## src/rtl/config_loader_if.sv

```systemverilog
// Word stream interface feeding the configuration loader.
//   word_data  : bitstream word. The MSB is the earliest bit on the chain.
//   word_valid : the producer is presenting word_data.
//   word_ready : the loader will accept word_data at the next clock edge.
// A word transfers on a rising edge where word_valid && word_ready are both high.
// After the producer raises word_valid, it holds word_data stable until that transfer.
interface config_loader_if #(
  parameter int WORD_WIDTH = 8
);
  logic [WORD_WIDTH-1:0] word_data;
  logic                  word_valid;
  logic                  word_ready;

  modport master (output word_data, output word_valid, input word_ready);
  modport slave  (input word_data, input word_valid, output word_ready);
endinterface

```

## src/rtl/config_loader.sv

```systemverilog
// config_loader: serializes bitstream words onto a tile's configuration shift chain.
// First it clears the chain. Then it shifts in exactly CHAIN_LENGTH bits, MSB-first,
// and pulses done.
// Ports:
//   clock, nreset      : system clock; synchronous active-low reset
//   start_i, abort_i   : start a clear+load sequence / cancel it
//   word_if (slave)    : word stream (see config_loader_if)
//   config_out_o       : serial bit into the chain
//   config_enable_o    : chain shift enable
//   config_nreset_o    : chain reset, active low
//   busy_o, done_o     : not-idle flag / one-cycle completion pulse
//   state_o            : current FSM state, for debug
// Every output is a register. Each output register is loaded from the next state.
module config_loader #(
  parameter int WORD_WIDTH   = 8,
  parameter int CHAIN_LENGTH = 146,
  parameter int CLEAR_CYCLES = 2
) (
  input  logic             clock,
  input  logic             nreset,
  input  logic             start_i,
  input  logic             abort_i,
  config_loader_if.slave   word_if,
  output logic             config_out_o,
  output logic             config_enable_o,
  output logic             config_nreset_o,
  output logic             busy_o,
  output logic             done_o,
  output logic [2:0]       state_o
);
  localparam int CW = $clog2(CHAIN_LENGTH + 1);
  localparam int KW = $clog2(CLEAR_CYCLES + 1);
  localparam int SW = $clog2(WORD_WIDTH + 1);

  typedef enum logic [2:0] {
    S_IDLE  = 3'd0,
    S_CLEAR = 3'd1,
    S_LOAD  = 3'd2,
    S_SHIFT = 3'd3,
    S_DONE  = 3'd4
  } state_t;

  state_t                state_q, state_d;
  logic [KW-1:0]         clr_cnt_q, clr_cnt_d;
  logic [CW-1:0]         bits_left_q, bits_left_d;
  // Bits still to be shifted from the current word after the one on config_out.
  logic [SW-1:0]         word_left_q, word_left_d;
  logic [WORD_WIDTH-1:0] sreg_q, sreg_d;
  logic                  word_ready_q, word_ready_d;
  logic                  config_out_q, config_out_d;
  logic                  config_enable_q, config_enable_d;
  logic                  config_nreset_q, config_nreset_d;
  logic                  busy_q, busy_d;
  logic                  done_q, done_d;

  always_ff @(posedge clock) begin
    if (!nreset) begin
      state_q         <= S_IDLE;
      clr_cnt_q       <= '0;
      bits_left_q     <= '0;
      word_left_q     <= '0;
      sreg_q          <= '0;
      word_ready_q    <= 1'b0;
      config_out_q    <= 1'b0;
      config_enable_q <= 1'b0;
      config_nreset_q <= 1'b1;
      busy_q          <= 1'b0;
      done_q          <= 1'b0;
    end else begin
      state_q         <= state_d;
      clr_cnt_q       <= clr_cnt_d;
      bits_left_q     <= bits_left_d;
      word_left_q     <= word_left_d;
      sreg_q          <= sreg_d;
      word_ready_q    <= word_ready_d;
      config_out_q    <= config_out_d;
      config_enable_q <= config_enable_d;
      config_nreset_q <= config_nreset_d;
      busy_q          <= busy_d;
      done_q          <= done_d;
    end
  end

  always_comb begin
    state_d      = state_q;
    clr_cnt_d    = clr_cnt_q;
    bits_left_d  = bits_left_q;
    word_left_d  = word_left_q;
    sreg_d       = sreg_q;
    config_out_d = 1'b0;

    case (state_q)
      S_IDLE: begin
        if (start_i) begin
          state_d   = S_CLEAR;
          clr_cnt_d = KW'(CLEAR_CYCLES);
        end
      end
      S_CLEAR: begin
        if (clr_cnt_q == KW'(1)) begin
          state_d     = S_LOAD;
          clr_cnt_d   = '0;
          bits_left_d = CW'(CHAIN_LENGTH);
        end else begin
          clr_cnt_d = clr_cnt_q - KW'(1);
        end
      end
      S_LOAD: begin
        if (word_if.word_valid && word_ready_q) begin
          // The MSB goes straight to config_out. The rest waits in sreg.
          // A short last word keeps only the bits still owed to the chain.
          state_d      = S_SHIFT;
          config_out_d = word_if.word_data[WORD_WIDTH-1];
          sreg_d       = word_if.word_data << 1;
          bits_left_d  = bits_left_q - CW'(1);
          if (32'(bits_left_q) >= WORD_WIDTH) word_left_d = SW'(WORD_WIDTH - 1);
          else                                word_left_d = SW'(bits_left_q - CW'(1));
        end
      end
      S_SHIFT: begin
        if (word_left_q == '0) begin
          state_d = (bits_left_q == '0) ? S_DONE : S_LOAD;
        end else begin
          config_out_d = sreg_q[WORD_WIDTH-1];
          sreg_d       = sreg_q << 1;
          word_left_d  = word_left_q - SW'(1);
          bits_left_d  = bits_left_q - CW'(1);
        end
      end
      S_DONE:  state_d = S_IDLE;
      default: state_d = S_IDLE;
    endcase

    // abort takes priority over any start or handshake. From IDLE it also blocks start.
    if (abort_i) state_d = S_IDLE;

    word_ready_d    = (state_d == S_LOAD);
    config_enable_d = (state_d == S_SHIFT);
    config_nreset_d = (state_d != S_CLEAR);
    busy_d          = (state_d != S_IDLE);
    done_d          = (state_d == S_DONE);
    if (state_d != S_SHIFT) config_out_d = 1'b0;
  end

  assign word_if.word_ready = word_ready_q;
  assign config_out_o       = config_out_q;
  assign config_enable_o    = config_enable_q;
  assign config_nreset_o    = config_nreset_q;
  assign busy_o             = busy_q;
  assign done_o             = done_q;
  assign state_o            = state_q;
endmodule

```

## src/flat_wrapper.sv

```systemverilog
// flat-port wrapper written by rule: the top's interface ports become plain ports
module config_loader_flat 
#(
  parameter int WORD_WIDTH   = 8,
  parameter int CHAIN_LENGTH = 146,
  parameter int CLEAR_CYCLES = 2
)
  (clock, nreset, start_i, abort_i, config_out_o, config_enable_o, config_nreset_o, busy_o, done_o, state_o, word_if_word_data, word_if_word_valid, word_if_word_ready);
  config_loader_if #(.WORD_WIDTH(WORD_WIDTH)) word_if_i ();
  input  logic clock;
  input  logic nreset;
  input  logic start_i;
  input  logic abort_i;
  output logic config_out_o;
  output logic config_enable_o;
  output logic config_nreset_o;
  output logic busy_o;
  output logic done_o;
  output logic [2:0] state_o;
  input wire logic [$bits(word_if_i.word_data)-1:0] word_if_word_data;
  input wire logic [$bits(word_if_i.word_valid)-1:0] word_if_word_valid;
  output wire logic [$bits(word_if_i.word_ready)-1:0] word_if_word_ready;
  assign word_if_i.word_data = word_if_word_data;
  assign word_if_i.word_valid = word_if_word_valid;
  assign word_if_word_ready = word_if_i.word_ready;
  config_loader #(.WORD_WIDTH(WORD_WIDTH), .CHAIN_LENGTH(CHAIN_LENGTH), .CLEAR_CYCLES(CLEAR_CYCLES)) u_core (.clock(clock), .nreset(nreset), .start_i(start_i), .abort_i(abort_i), .word_if(word_if_i), .config_out_o(config_out_o), .config_enable_o(config_enable_o), .config_nreset_o(config_nreset_o), .busy_o(busy_o), .done_o(done_o), .state_o(state_o));
endmodule
```

## config.mk

```make
export PLATFORM = ihp-sg13g2
export DESIGN_NAME = config_loader_flat
export DESIGN_NICKNAME = d
export VERILOG_FILES = /design/src/rtl/config_loader_if.sv /design/src/rtl/config_loader.sv /design/src/flat_wrapper.sv
export SDC_FILE = /design/constraint.sdc
export NUM_CORES = 1
export LEC_CHECK = 0
export ABC_AREA = 1
export BUFFER_PORTS_ARGS = -buffer_cell sg13g2_buf_4
export CAP_MARGIN = 30
export CORE_MARGIN = 20
export CORE_UTILIZATION = 42
export DETAILED_ROUTE_END_ITERATION = 7
export GPL_TIMING_DRIVEN = 0
export SLEW_MARGIN = 25
export SYNTH_ARGS = -nofsm -noshare
export SYNTH_HDL_FRONTEND = slang
export SYNTH_SLANG_ARGS = --single-unit
```

## constraint.sdc

```tcl
create_clock -name clock -period 1.59 [get_ports clock]
set_input_delay 0.2385 -clock clock [delete_from_list [all_inputs] [get_ports clock]]
set_output_delay 0.2385 -clock clock [all_outputs]
set_load 0.01 [all_outputs]
```

==> metrics.md, run 1 <==
| Metric | Value |
|---|---|
| Register area share after synthesis | 49.7% |
| DR vias | 1,325 |
| Setup CP Type | flip-flop to flip-flop |
| Worst skew pair latency | 0.22 ns |
| Initial Util | 43.9% |
| Initial antenna violation count | 0 |
| Max-fanout violation count | 0 |
| Num CTS Buffers | 9 |
| Slew headroom | 91.8% |
| DR iter-0 viols | 69 |
| Status | finished clean |
| Clock Skew | 0.00416 ns |
| Synth Area per Inst | 14.6 um2 |
| Sum Neg Setup Slack | 0 ns |
| Routed Metal2 length | 2610 um |
| Ant diodes | 0 |
| Arrival time of the worst setup path | 1.44 ns |
| Max-cap violations | 0 |
| Pre-Repair DR Iteration Count | 4 |
| Vias in the first global route | 1,333 |
| DR WL/cell | 17.6 um |
| Share of post-route cells with drive strength above 1 | 17.9% |
| Die X | 123 um |
| Residual DRC | 0 |
| Seq cells post-synth | 29 |
| DIE HEIGHT | 123 um |
| Fillers | 398 |
| Worst setup EP type | flip-flop |
| Yosys cell types | 25 |
| Max FO, Critical Path | 8 |
| Maximum vdd drop | 3.27 mV |
| Setup crit start kind | flip-flop |
| Tap Count | 0 |
| HP Class | primary input to flip-flop |
| First-pass GRT wire length | 7750 um |
| Final hold slack | 0.200 ns |
| FF-to-FF setup slack | 0.24 ns |
| Commonest cells in the synthesized netlist | nand2_1 (32), a21oi_1 (30), dfrbpq_1 (29) |
| # port buffers | 20 |
| Setup bufs post-CTS | 0 |
| Final hold vios | 0 |
| Final setup violation count | 0 |
| Dpl ws | 0.242 ns |
| Area contributors post-synth | dfrbpq_1 (50%), a21oi_1 (9.5%), nand2_1 (8.1%) |
| Routed Antenna Nets | 0 |
| I/O pin total | 22 |
| GP Congestion | 0.500 |
| Synth area leader | dfrbpq_1 |
| Hpwl dp | 3710 um |
| Final Critical Period | 1.35 ns |
| Top FF cell, synth | dfrbpq_1 |
| Die area | 0.0150 mm2 |
| Reg clk slew, reported paths | 0.04 ns |
| Worst EP required | 1.68 ns |
| Largest net degree at the start of global routing | 9 |
| WL Metal4 | 27 um |
| Final period util | 85.1% |
| Mapped Area | 0.00286 mm2 |
| Total leakage power | 197 nW |
| CTS tree | done |
| Slew Viols, Final | 0 |
| Tightest Pin Transition | 0.206 ns |
| Yosys top cell area share | 49.7% |
| Cell Rows | 21 |
| Synthesis-to-layout area growth | 23.9% |
| Total routed wirelength | 4610 um |
| Tot GR Track Use | 4.61% |
| Clk buf depth | 2 |
| Root Driver | buf_4 |
| Syn Inst Count | 196 |
| CTS Hold Bufs | 0 |
| Fin worst setup slack | 0.236 ns |
| Synth warn | 1 |
| CORE AREA | 0.00652 mm2 |
| WL Metal3 | 1970 um |
| GR Overflow Total | 0 |
| Nets | 274 |
| Uppermost layer routed | Metal4 |
| Vias per cell | 5.06 |
| H-Tree Depth | 3 |
| Resized Gates After CTS | 0 |
| Most common cell in the netlist | nand2_1 |
| Pwr dens | 411 mW/mm2 |
| RSZ-0062 raised after global routing | no |
| TritonCTS Sinks | 29 |
| Highest clock rate | 0.739 GHz |
worst paths after layout:
path	startpoint	to	cells after the start
worst max register to register	u_core.state_o[2]	u_core.sreg_q[5]	9
worst min register to register	u_core.bits_left_q[3]	u_core.bits_left_q[3]	2
worst max-delay path	u_core.state_o[2]	u_core.sreg_q[5]	9
worst min-delay path	word_if_word_data[0]	u_core.sreg_q[1]	3
routing by layer:
layer | GRT usage (%) | vias up
Metal5 | 0 | -
Metal4 | 0 | 0
Metal3 | 6.99 | 10
Metal2 | 12.1 | 551
Metal1 | - | 764
power breakdown:
| group | internal (W) | switching (W) | total [W] |
|---|---|---|---|
| logic | 0.0000344 | 0.0000387 | 0.0000731 |
| clock network | 0.000212 | 0.000171 | 0.000383 |
| registers | 0.000995 | 0.00000492 | 0.00100 |
sequential cells by signal, indices dropped and copies added (netlist names):
register                   cells
u_core.clr_cnt_q               2
u_core.word_if.word_ready      1
u_core.config_enable_o         1
u_core.state_o                 3
u_core.sreg_q                  7
u_core.config_out_o            1
u_core.word_left_q             4
u_core.bits_left_q             8
u_core.config_nreset_o         1
u_core.busy_o                  1
logic make-up (layout without fill, tap and decap cells):
group / after synthesis / after routing / share of synthesized area, %
buffers and inverters: 28 / 66 / 6.54
flip-flops: 29 / 29 / 49.7
AO/OA/AOI/OAI: 51 / 51 / 16.6
XOR/XNOR: 5 / 5 / 2.54
AND/OR/NAND/NOR: 82 / 82 / 24.4
other: 1 / 29 / 0.254
final cells by class:
cell class | instances | area (um2) | share of cell area (%)
multi-input cells | 138 | 1240 | 35.1
flip-flops and latches | 29 | 1420 | 40.1
inverters | 21 | 127 | 3.58
repair buffers | 26 | 334 | 9.42
tie cells | 29 | 210 | 5.94
clock buffers | 9 | 131 | 3.69
plain buffers | 7 | 59.9 | 1.69
clock inverters | 3 | 16.3 | 0.461
through the flow:
step                      std cells  util [%]  power, W  area, um2
after floorplan                 224         -   0.00105       3060
after global placement          244      51.5   0.00108       3350
after detailed placement        250      52.1   0.00108       3400
after CTS                       262      54.4   0.00147       3540
after global routing            262      54.4   0.00152       3540
final                           262      54.4   0.00146       3540
worst max-delay path, stage by stage (launching register included):
cell,delay [ns]
dfrbpq_1,0.21
inv_2,0.05
nand2_2,0.10
nor2b_2,0.20
a21oi_2,0.17
inv_2,0.06
buf_4,0.10
buf_1,0.17
o21ai_1,0.10
a21oi_1,0.08
cells in the final DEF, fill, tap and decap left out, drive strengths merged:
master	instances
tiehi	29
o21ai	19
nand2	34
a221oi	1
nand3b	1
nor2	19
nand3	7
nor2b	13
xor2	2
nor3	6
a21oi	31
dfrbpq	29
inv	24
nand2b	2
xnor2	3
buf	42
Power figures use the tool's default switching activity.
==> run 2: changes to the inputs <==
- ABC_AREA: 1 -> not set
- ABC_CLOCK_PERIOD_IN_PS: not set -> 1590
- SLEW_MARGIN: 25 -> not set
==> metrics.md, run 2 <==
| Metric | Value |
|---|---|
| Register area | 0.00142 mm2 (unchanged) |
| Maximum vdd drop | 3.76 mV (was 3.27 mV) |
| Slew Viols, Final | 0 (unchanged) |
| Largest regs | u_core.bits_left_q (8), u_core.sreg_q (7), u_core.word_left_q (4) (unchanged) |
| Start point of the critical path | u_core.state_o[0] (was u_core.state_o[2]) |
| Commonest non-fill, non-tap cell in the layout | nor2_1 (was nand2_1) |
| Yosys top cell area share | 48.3% (was 49.7%) |
| Commonest cells in the synthesized netlist | nor2_1 (34), dfrbpq_1 (29), a21oi_1 (14) (was nand2_1 (32), a21oi_1 (30), dfrbpq_1 (29)) |
| Tot GR Track Use | 4.97% (was 4.61%) |
| FF-to-FF setup slack | 0.15 ns (was 0.24 ns) |
| Simple-gate area share of the yosys netlist | 30.0% (was 24.4%) |
| Largest family of logic cells by synthesized area | simple AND/OR/NAND/NOR gates (unchanged) |
| CTS tree | done (unchanged) |
| Synth warn | 1 (unchanged) |
| Multi-input logic area | 0.00133 mm2 (was 0.00124 mm2) |
| Residual DRC | 0 (unchanged) |
| Num CTS Buffers | 9 (unchanged) |
| Register area share after synthesis | 48.3% (was 49.7%) |
| Final Non-Filler Cells | 250 (was 262) |
| Internal power | 0.00124 W (about the same) |
| Xor/xnor share of the synthesized area | 0.493% (was 2.54%) |
| Clk pwr share | 27.4% (was 26.3%) |
| GP Congestion | 0.487 (was 0.500) |
| Worst EP required | 1.67 ns (was 1.68 ns) |
| Setup crit start kind | flip-flop (unchanged) |
| Sequential Power Share | 67.9% (was 68.7%) |
| Max FO, Critical Path | 8 (unchanged) |
| GR Overflow Total | 0 (unchanged) |
| CTS Hold Bufs | 0 (unchanged) |
| Clk buf depth | 2 (unchanged) |
| H-Tree Depth | 3 (unchanged) |
| Switch Pwr | 0.000227 W (was 0.000215 W) |
| Synth area leader | dfrbpq_1 (unchanged) |
| Total routed wirelength | 5160 um (was 4610 um) |
| Vias per cell | 5.35 (was 5.06) |
| FF-to-FF Start | u_core.state_o[0] (was u_core.state_o[2]) |
| Switching share of power | 15.5% (was 14.8%) |
| Slew headroom | 89.3% (was 91.8%) |
| Mapped Area | 0.00294 mm2 (was 0.00286 mm2) |
| Most common cell in the netlist | nor2_1 (was nand2_1) |
| Setup CP Type | flip-flop to flip-flop (unchanged) |
| CORE AREA | 0.00663 mm2 (was 0.00652 mm2) |
| Mux share of post-synthesis cell area | 4.93% (was 0%) |
| Root Driver | buf_4 (unchanged) |
| Status | finished clean (unchanged) |
| Sum Neg Setup Slack | 0 ns (unchanged) |
| Die X | 124 um (was 123 um) |
| Pwr dens | 401 mW/mm2 (was 411 mW/mm2) |
| Initial antenna violation count | 0 (unchanged) |
| Top FF cell, synth | dfrbpq_1 (unchanged) |
| Cell Rows | 21 (unchanged) |
| Nets | 262 (was 274) |
| First-pass GRT wire length | 8270 um (was 7750 um) |
| Routed Antenna Nets | 0 (unchanged) |
| Worst skew pair latency | 0.22 ns (about the same) |
| Fillers | 409 (was 398) |
| Final hold vios | 0 (unchanged) |
| Seq cells post-synth | 29 (unchanged) |
| HP Class | primary input to flip-flop (unchanged) |
| Placed Cells | 237 (was 250) |
| Synth Area per Inst | 16.3 um2 (was 14.6 um2) |
| Initial Util | 44.4% (was 43.9%) |
| Highest clock rate | 0.696 GHz (was 0.739 GHz) |
| Top register by number of flip-flops | u_core.bits_left_q (unchanged) |
| Syn Inst Count | 181 (was 196) |
| Final period util | 90.4% (was 85.1%) |
| Pre-Repair DR Iteration Count | 4 (unchanged) |
| Ant diodes | 0 (unchanged) |
| TritonCTS Sinks | 29 (unchanged) |
| Arrival time of the worst setup path | 1.52 ns (was 1.44 ns) |
| Reg2reg path depth | 9 (unchanged) |
| Max-fanout violation count | 0 (unchanged) |
| Share of post-route cells with drive strength above 1 | 18.4% (was 17.9%) |
| Final setup violation count | 0 (unchanged) |
| Final Critical Period | 1.44 ns (was 1.35 ns) |
| Worst setup EP type | flip-flop (unchanged) |
| Reg clk slew, reported paths | 0.04 ns (about the same) |
| DIE HEIGHT | 124 um (was 123 um) |
| Clock Skew | 0.00663 ns (was 0.00416 ns) |
| Vias in the first global route | 1,379 (was 1,333) |
| Worst r2r dst | u_core.config_out_o (was u_core.sreg_q[5]) |
| RSZ-0062 raised after global routing | no (unchanged) |
| Total leakage power | 197 nW (about the same) |
| Die area | 0.0153 mm2 (was 0.0150 mm2) |
| # port buffers | 21 (was 20) |
| Tap Count | 0 (unchanged) |
| Tightest Pin Transition | 0.267 ns (was 0.206 ns) |
| Yosys cell types | 33 (was 25) |
| DR WL/cell | 20.6 um (was 17.6 um) |
| Area contributors post-synth | dfrbpq_1 (48%), nor2_1 (8.4%), mux2_1 (4.9%) (was dfrbpq_1 (50%), a21oi_1 (9.5%), nand2_1 (8.1%)) |
| Max reg flops | 8 (unchanged) |
| Max-cap violations | 0 (unchanged) |
| Most frequent cells in the layout | nor2_1 (34), buf_4 (31), dfrbpq_1 (29), tiehi (29), a21oi_1 (14) (was nand2_1 (32), a21oi_1 (30), buf_4 (30), dfrbpq_1 (29), tiehi (29)) |
| DR vias | 1,337 (was 1,325) |
| Synthesis-to-layout area growth | 24.3% (was 23.9%) |
| Compound-Gate Fraction of Synth Area | 9.92% (was 16.6%) |
| Combinational Power Share | 4.7% (was 5.0%) |
| I/O pin total | 22 (unchanged) |
| Crit path to | u_core.config_out_o (was u_core.sreg_q[5]) |
| Largest net degree at the start of global routing | 9 (unchanged) |
| DR iter-0 viols | 45 (was 69) |
| Final hold slack | 0.189 ns (was 0.200 ns) |
| Hpwl dp | 3920 um (was 3710 um) |
[run 2: power by group through the flow]
stage | combinational, W | clock [W] | sequential, W
floorplan | 0.0000366 | 0 | 0.00101
global placement | 0.0000659 | 0 | 0.00101
global route | 0.0000765 | 0.000443 | 0.000995
detailed placement | 0.0000680 | 0 | 0.00101
CTS | 0.0000686 | 0.000410 | 0.000995
finish | 0.0000690 | 0.000402 | 0.000996
[run 2: routing by layer]
layer	routed length [um]	track usage (%)
Metal2	2830	12.8
Metal3	2300	7.70
Metal4	21	0
Metal5	14	0
[run 2: area by class of cell]
class                      instances  share of cell area, %
tie                               29                   5.75
inverter                           9                   1.34
multi-input combinational        134                   36.5
clock inverter                     3                  0.446
buffer                             8                   3.62
timing repair buffer              29                   9.97
clock buffer                       9                   3.57
sequential                        29                   38.8
[run 2: kinds of logic after synthesis]
kind of cell / Yosys count
AO/OA/AOI/OAI: 30
XOR/XNOR: 1
buffers and inverters: 17
flip-flops: 29
multiplexers: 8
other: 1
AND/OR/NAND/NOR: 95
[run 2: how the worst min path moves through the flow]
stage / cells after the start / startpoint / end / slack (ns)
6_report: 2 / nreset / u_core.bits_left_q[0] / 0.19
2_1_floorplan: 2 / u_core.sreg_q[1] / u_core.sreg_q[1] / 0.28
5_1_grt: 3 / nreset / u_core.bits_left_q[7] / 0.18
4_1_cts: 3 / nreset / u_core.word_left_q[3] / 0.19
3_5_place_dp: 2 / u_core.sreg_q[1] / u_core.sreg_q[1] / 0.30
3_3_place_gp: 2 / u_core.sreg_q[1] / u_core.sreg_q[1] / 0.30
[run 2: worst max-delay path, cell delays in order (launching register included)]
cell      delay, ns
dfrbpq_1       0.20
buf_8          0.08
buf_1          0.15
nand3b_1       0.13
buf_1          0.11
buf_4          0.09
buf_1          0.18
nor2_1         0.09
a22oi_1        0.14
nor3_1         0.14
[run 2: metrics by stage]
step | util, % | worst slack [ns] | power (W) | area [um2]
finish | 55.2 | 0.152 | 0.00147 | 3660
global route | 55.2 | 0.0201 | 0.00151 | 3660
CTS | 55.0 | 0.0599 | 0.00147 | 3650
detailed placement | 52.8 | 0.0805 | 0.00107 | 3500
global placement | 52.1 | 0.354 | 0.00107 | 3450
floorplan | - | 0.534 | 0.00104 | 3150
[run 2: timing repair]
| item | 4_1_cts | 5_1_grt |
|---|---|---|
| hold endpoints to repair | 0 | 0 |
| endpoints found under the setup margin | 0 | 7 |
| resized for setup | 0 | 1 |
| setup buffers | 0 | 1 |
==> run 3: changes to the inputs <==
- CORE_UTILIZATION: 42 -> 50
- PLACE_DENSITY: not set -> 0.72
==> metrics.md, run 3 (synthesized netlist as in run 2, its figures left out) <==
| Metric | Value |
|---|---|
| Pwr dens | 400 mW/mm2 (was 401 mW/mm2) |
| Setup CP Type | flip-flop to flip-flop (unchanged) |
| Root Driver | buf_4 (unchanged) |
| Resized Gates After CTS | 0 (unchanged) |
| Setup bufs post-CTS | 0 (unchanged) |
| I/O pin total | 22 (unchanged) |
| # port buffers | 21 (unchanged) |
| Vias per cell | 5.51 (was 5.35) |
| Vias in the first global route | 1,459 (was 1,379) |
| Die area | 0.0136 mm2 (was 0.0153 mm2) |
| Final period util | 90.7% (was 90.4%) |
| HP Class | primary input to flip-flop (unchanged) |
| Nets | 261 (was 262) |
| First-pass GRT wire length | 8650 um (was 8270 um) |
| Total power | 0.00146 W (was 0.00147 W) |
| Die X | 117 um (was 124 um) |
| GR Overflow Total | 0 (unchanged) |
| FF-to-FF setup slack | 0.15 ns (about the same) |
| Initial antenna violation count | 0 (unchanged) |
| Total leakage power | 138 nW (was 197 nW) |
| DR iter-0 viols | 77 (was 45) |
| TritonCTS Sinks | 29 (unchanged) |
| Arrival time of the worst setup path | 1.52 ns (about the same) |
| Worst skew pair latency | 0.22 ns (about the same) |
| Max FO, Critical Path | 8 (unchanged) |
| Tightest Pin Transition | 0.257 ns (was 0.267 ns) |
| Residual DRC | 0 (unchanged) |
| Initial Util | 53.7% (was 44.4%) |
| Ant diodes | 0 (unchanged) |
| Clock Skew | 0.00601 ns (was 0.00663 ns) |
| Largest net degree at the start of global routing | 9 (unchanged) |
| CORE AREA | 0.00548 mm2 (was 0.00663 mm2) |
| Max-fanout violation count | 0 (unchanged) |
| Worst EP required | 1.67 ns (about the same) |
| Max reg flops | 8 (unchanged) |
| Most frequent cells in the layout | nor2_1 (34), buf_4 (31), dfrbpq_1 (29), tiehi (29), a21oi_1 (14) (unchanged) |
| Sum Neg Setup Slack | 0 ns (unchanged) |
| Hpwl dp | 4090 um (was 3920 um) |
| Max-cap violations | 0 (unchanged) |
| Final hold vios | 0 (unchanged) |
| Largest regs | u_core.bits_left_q (8), u_core.sreg_q (7), u_core.word_left_q (4) (unchanged) |
| CTS Hold Bufs | 0 (unchanged) |
| Commonest non-fill, non-tap cell in the layout | nor2_1 (unchanged) |
| Tot GR Track Use | 5.76% (was 4.97%) |
| Worst setup EP type | flip-flop (unchanged) |
| Top register by number of flip-flops | u_core.bits_left_q (unchanged) |
| Setup crit start kind | flip-flop (unchanged) |
| Share of post-route cells with drive strength above 1 | 18.1% (was 18.4%) |
| Synthesis-to-layout area growth | 24.0% (was 24.3%) |
| Slew Viols, Final | 0 (unchanged) |
| GP Congestion | 0.486 (was 0.487) |
| Status | finished clean (unchanged) |
| Highest clock rate | 0.693 GHz (was 0.696 GHz) |
| Num CTS Buffers | 9 (unchanged) |
| Tap Count | 0 (unchanged) |
| Maximum vdd drop | 4.39 mV (was 3.76 mV) |
| Reg clk slew, reported paths | 0.04 ns (about the same) |
| RSZ-0062 raised after global routing | no (unchanged) |
| DIE HEIGHT | 117 um (was 124 um) |
| Pre-Repair DR Iteration Count | 5 (was 4) |
| Clk buf depth | 2 (unchanged) |
| H-Tree Depth | 3 (unchanged) |
| DR vias | 1,372 (was 1,337) |
| Final Critical Period | 1.44 ns (about the same) |
| CTS tree | done (unchanged) |
| Cell Rows | 19 (was 21) |
| Routed Antenna Nets | 0 (unchanged) |
| Final setup violation count | 0 (unchanged) |
| Total routed wirelength | 5250 um (was 5160 um) |
| Slew headroom | 89.7% (was 89.3%) |
| DR WL/cell | 21.1 um (was 20.6 um) |
## run 3: power by group
part           switching (W)   total, W  internal [W]
clock network       0.000183   0.000395      0.000212
logic              0.0000333  0.0000685     0.0000351
registers         0.00000336   0.000996      0.000992
total               0.000219    0.00146       0.00124
## run 3: worst paths after layout
check                         start                    end  depth (start not counted)
setup reg to reg  u_core.state_o[0]       u_core.sreg_q[4]                          9
hold reg to reg    u_core.sreg_q[3]       u_core.sreg_q[3]                          2
hold / removal               nreset  u_core.word_left_q[3]                          3
setup / recovery  u_core.state_o[0]       u_core.sreg_q[4]                          9
## run 3: metal layers
metal / wire length (um) / share of wire, % / global-route usage (%)
Metal2: 2860 / 54 / 15.2
Metal3: 2270 / 43 / 8.72
Metal4: 120 / 2.3 / 0
Metal5: 0 / 0 / 0
## run 3: final cells by class
cell class | count | area [um2]
timing repair buffer | 28 | 356
clock buffer | 9 | 131
clock inverter | 3 | 16.3
buffer | 8 | 132
multi-input combinational | 134 | 1330
fill | 270 | 1830
tie | 29 | 210
sequential | 29 | 1420
inverter | 9 | 49.0
## run 3: worst max-delay path, stage by stage (launching register included)
cell      delay (ns)
dfrbpq_1        0.20
buf_8           0.08
buf_1           0.14
nand3b_1        0.18
nand2b_1        0.18
nand2_2         0.09
buf_8           0.09
buf_1           0.16
nor2_1          0.07
nor3_1          0.11
## run 3: through the flow
step                std cells  cell area (um2)  worst slack [ns]  hold WS [ns]  util (%)
detailed placement        237             3500             0.133         0.307      63.9
global placement          230             3450             0.400         0.303      63.0
floorplan                 209             3150             0.534         0.281         -
CTS                       249             3650             0.109         0.194      66.6
finish                    249             3650             0.148         0.193      66.6
global route              249             3650            0.0113         0.189      66.6
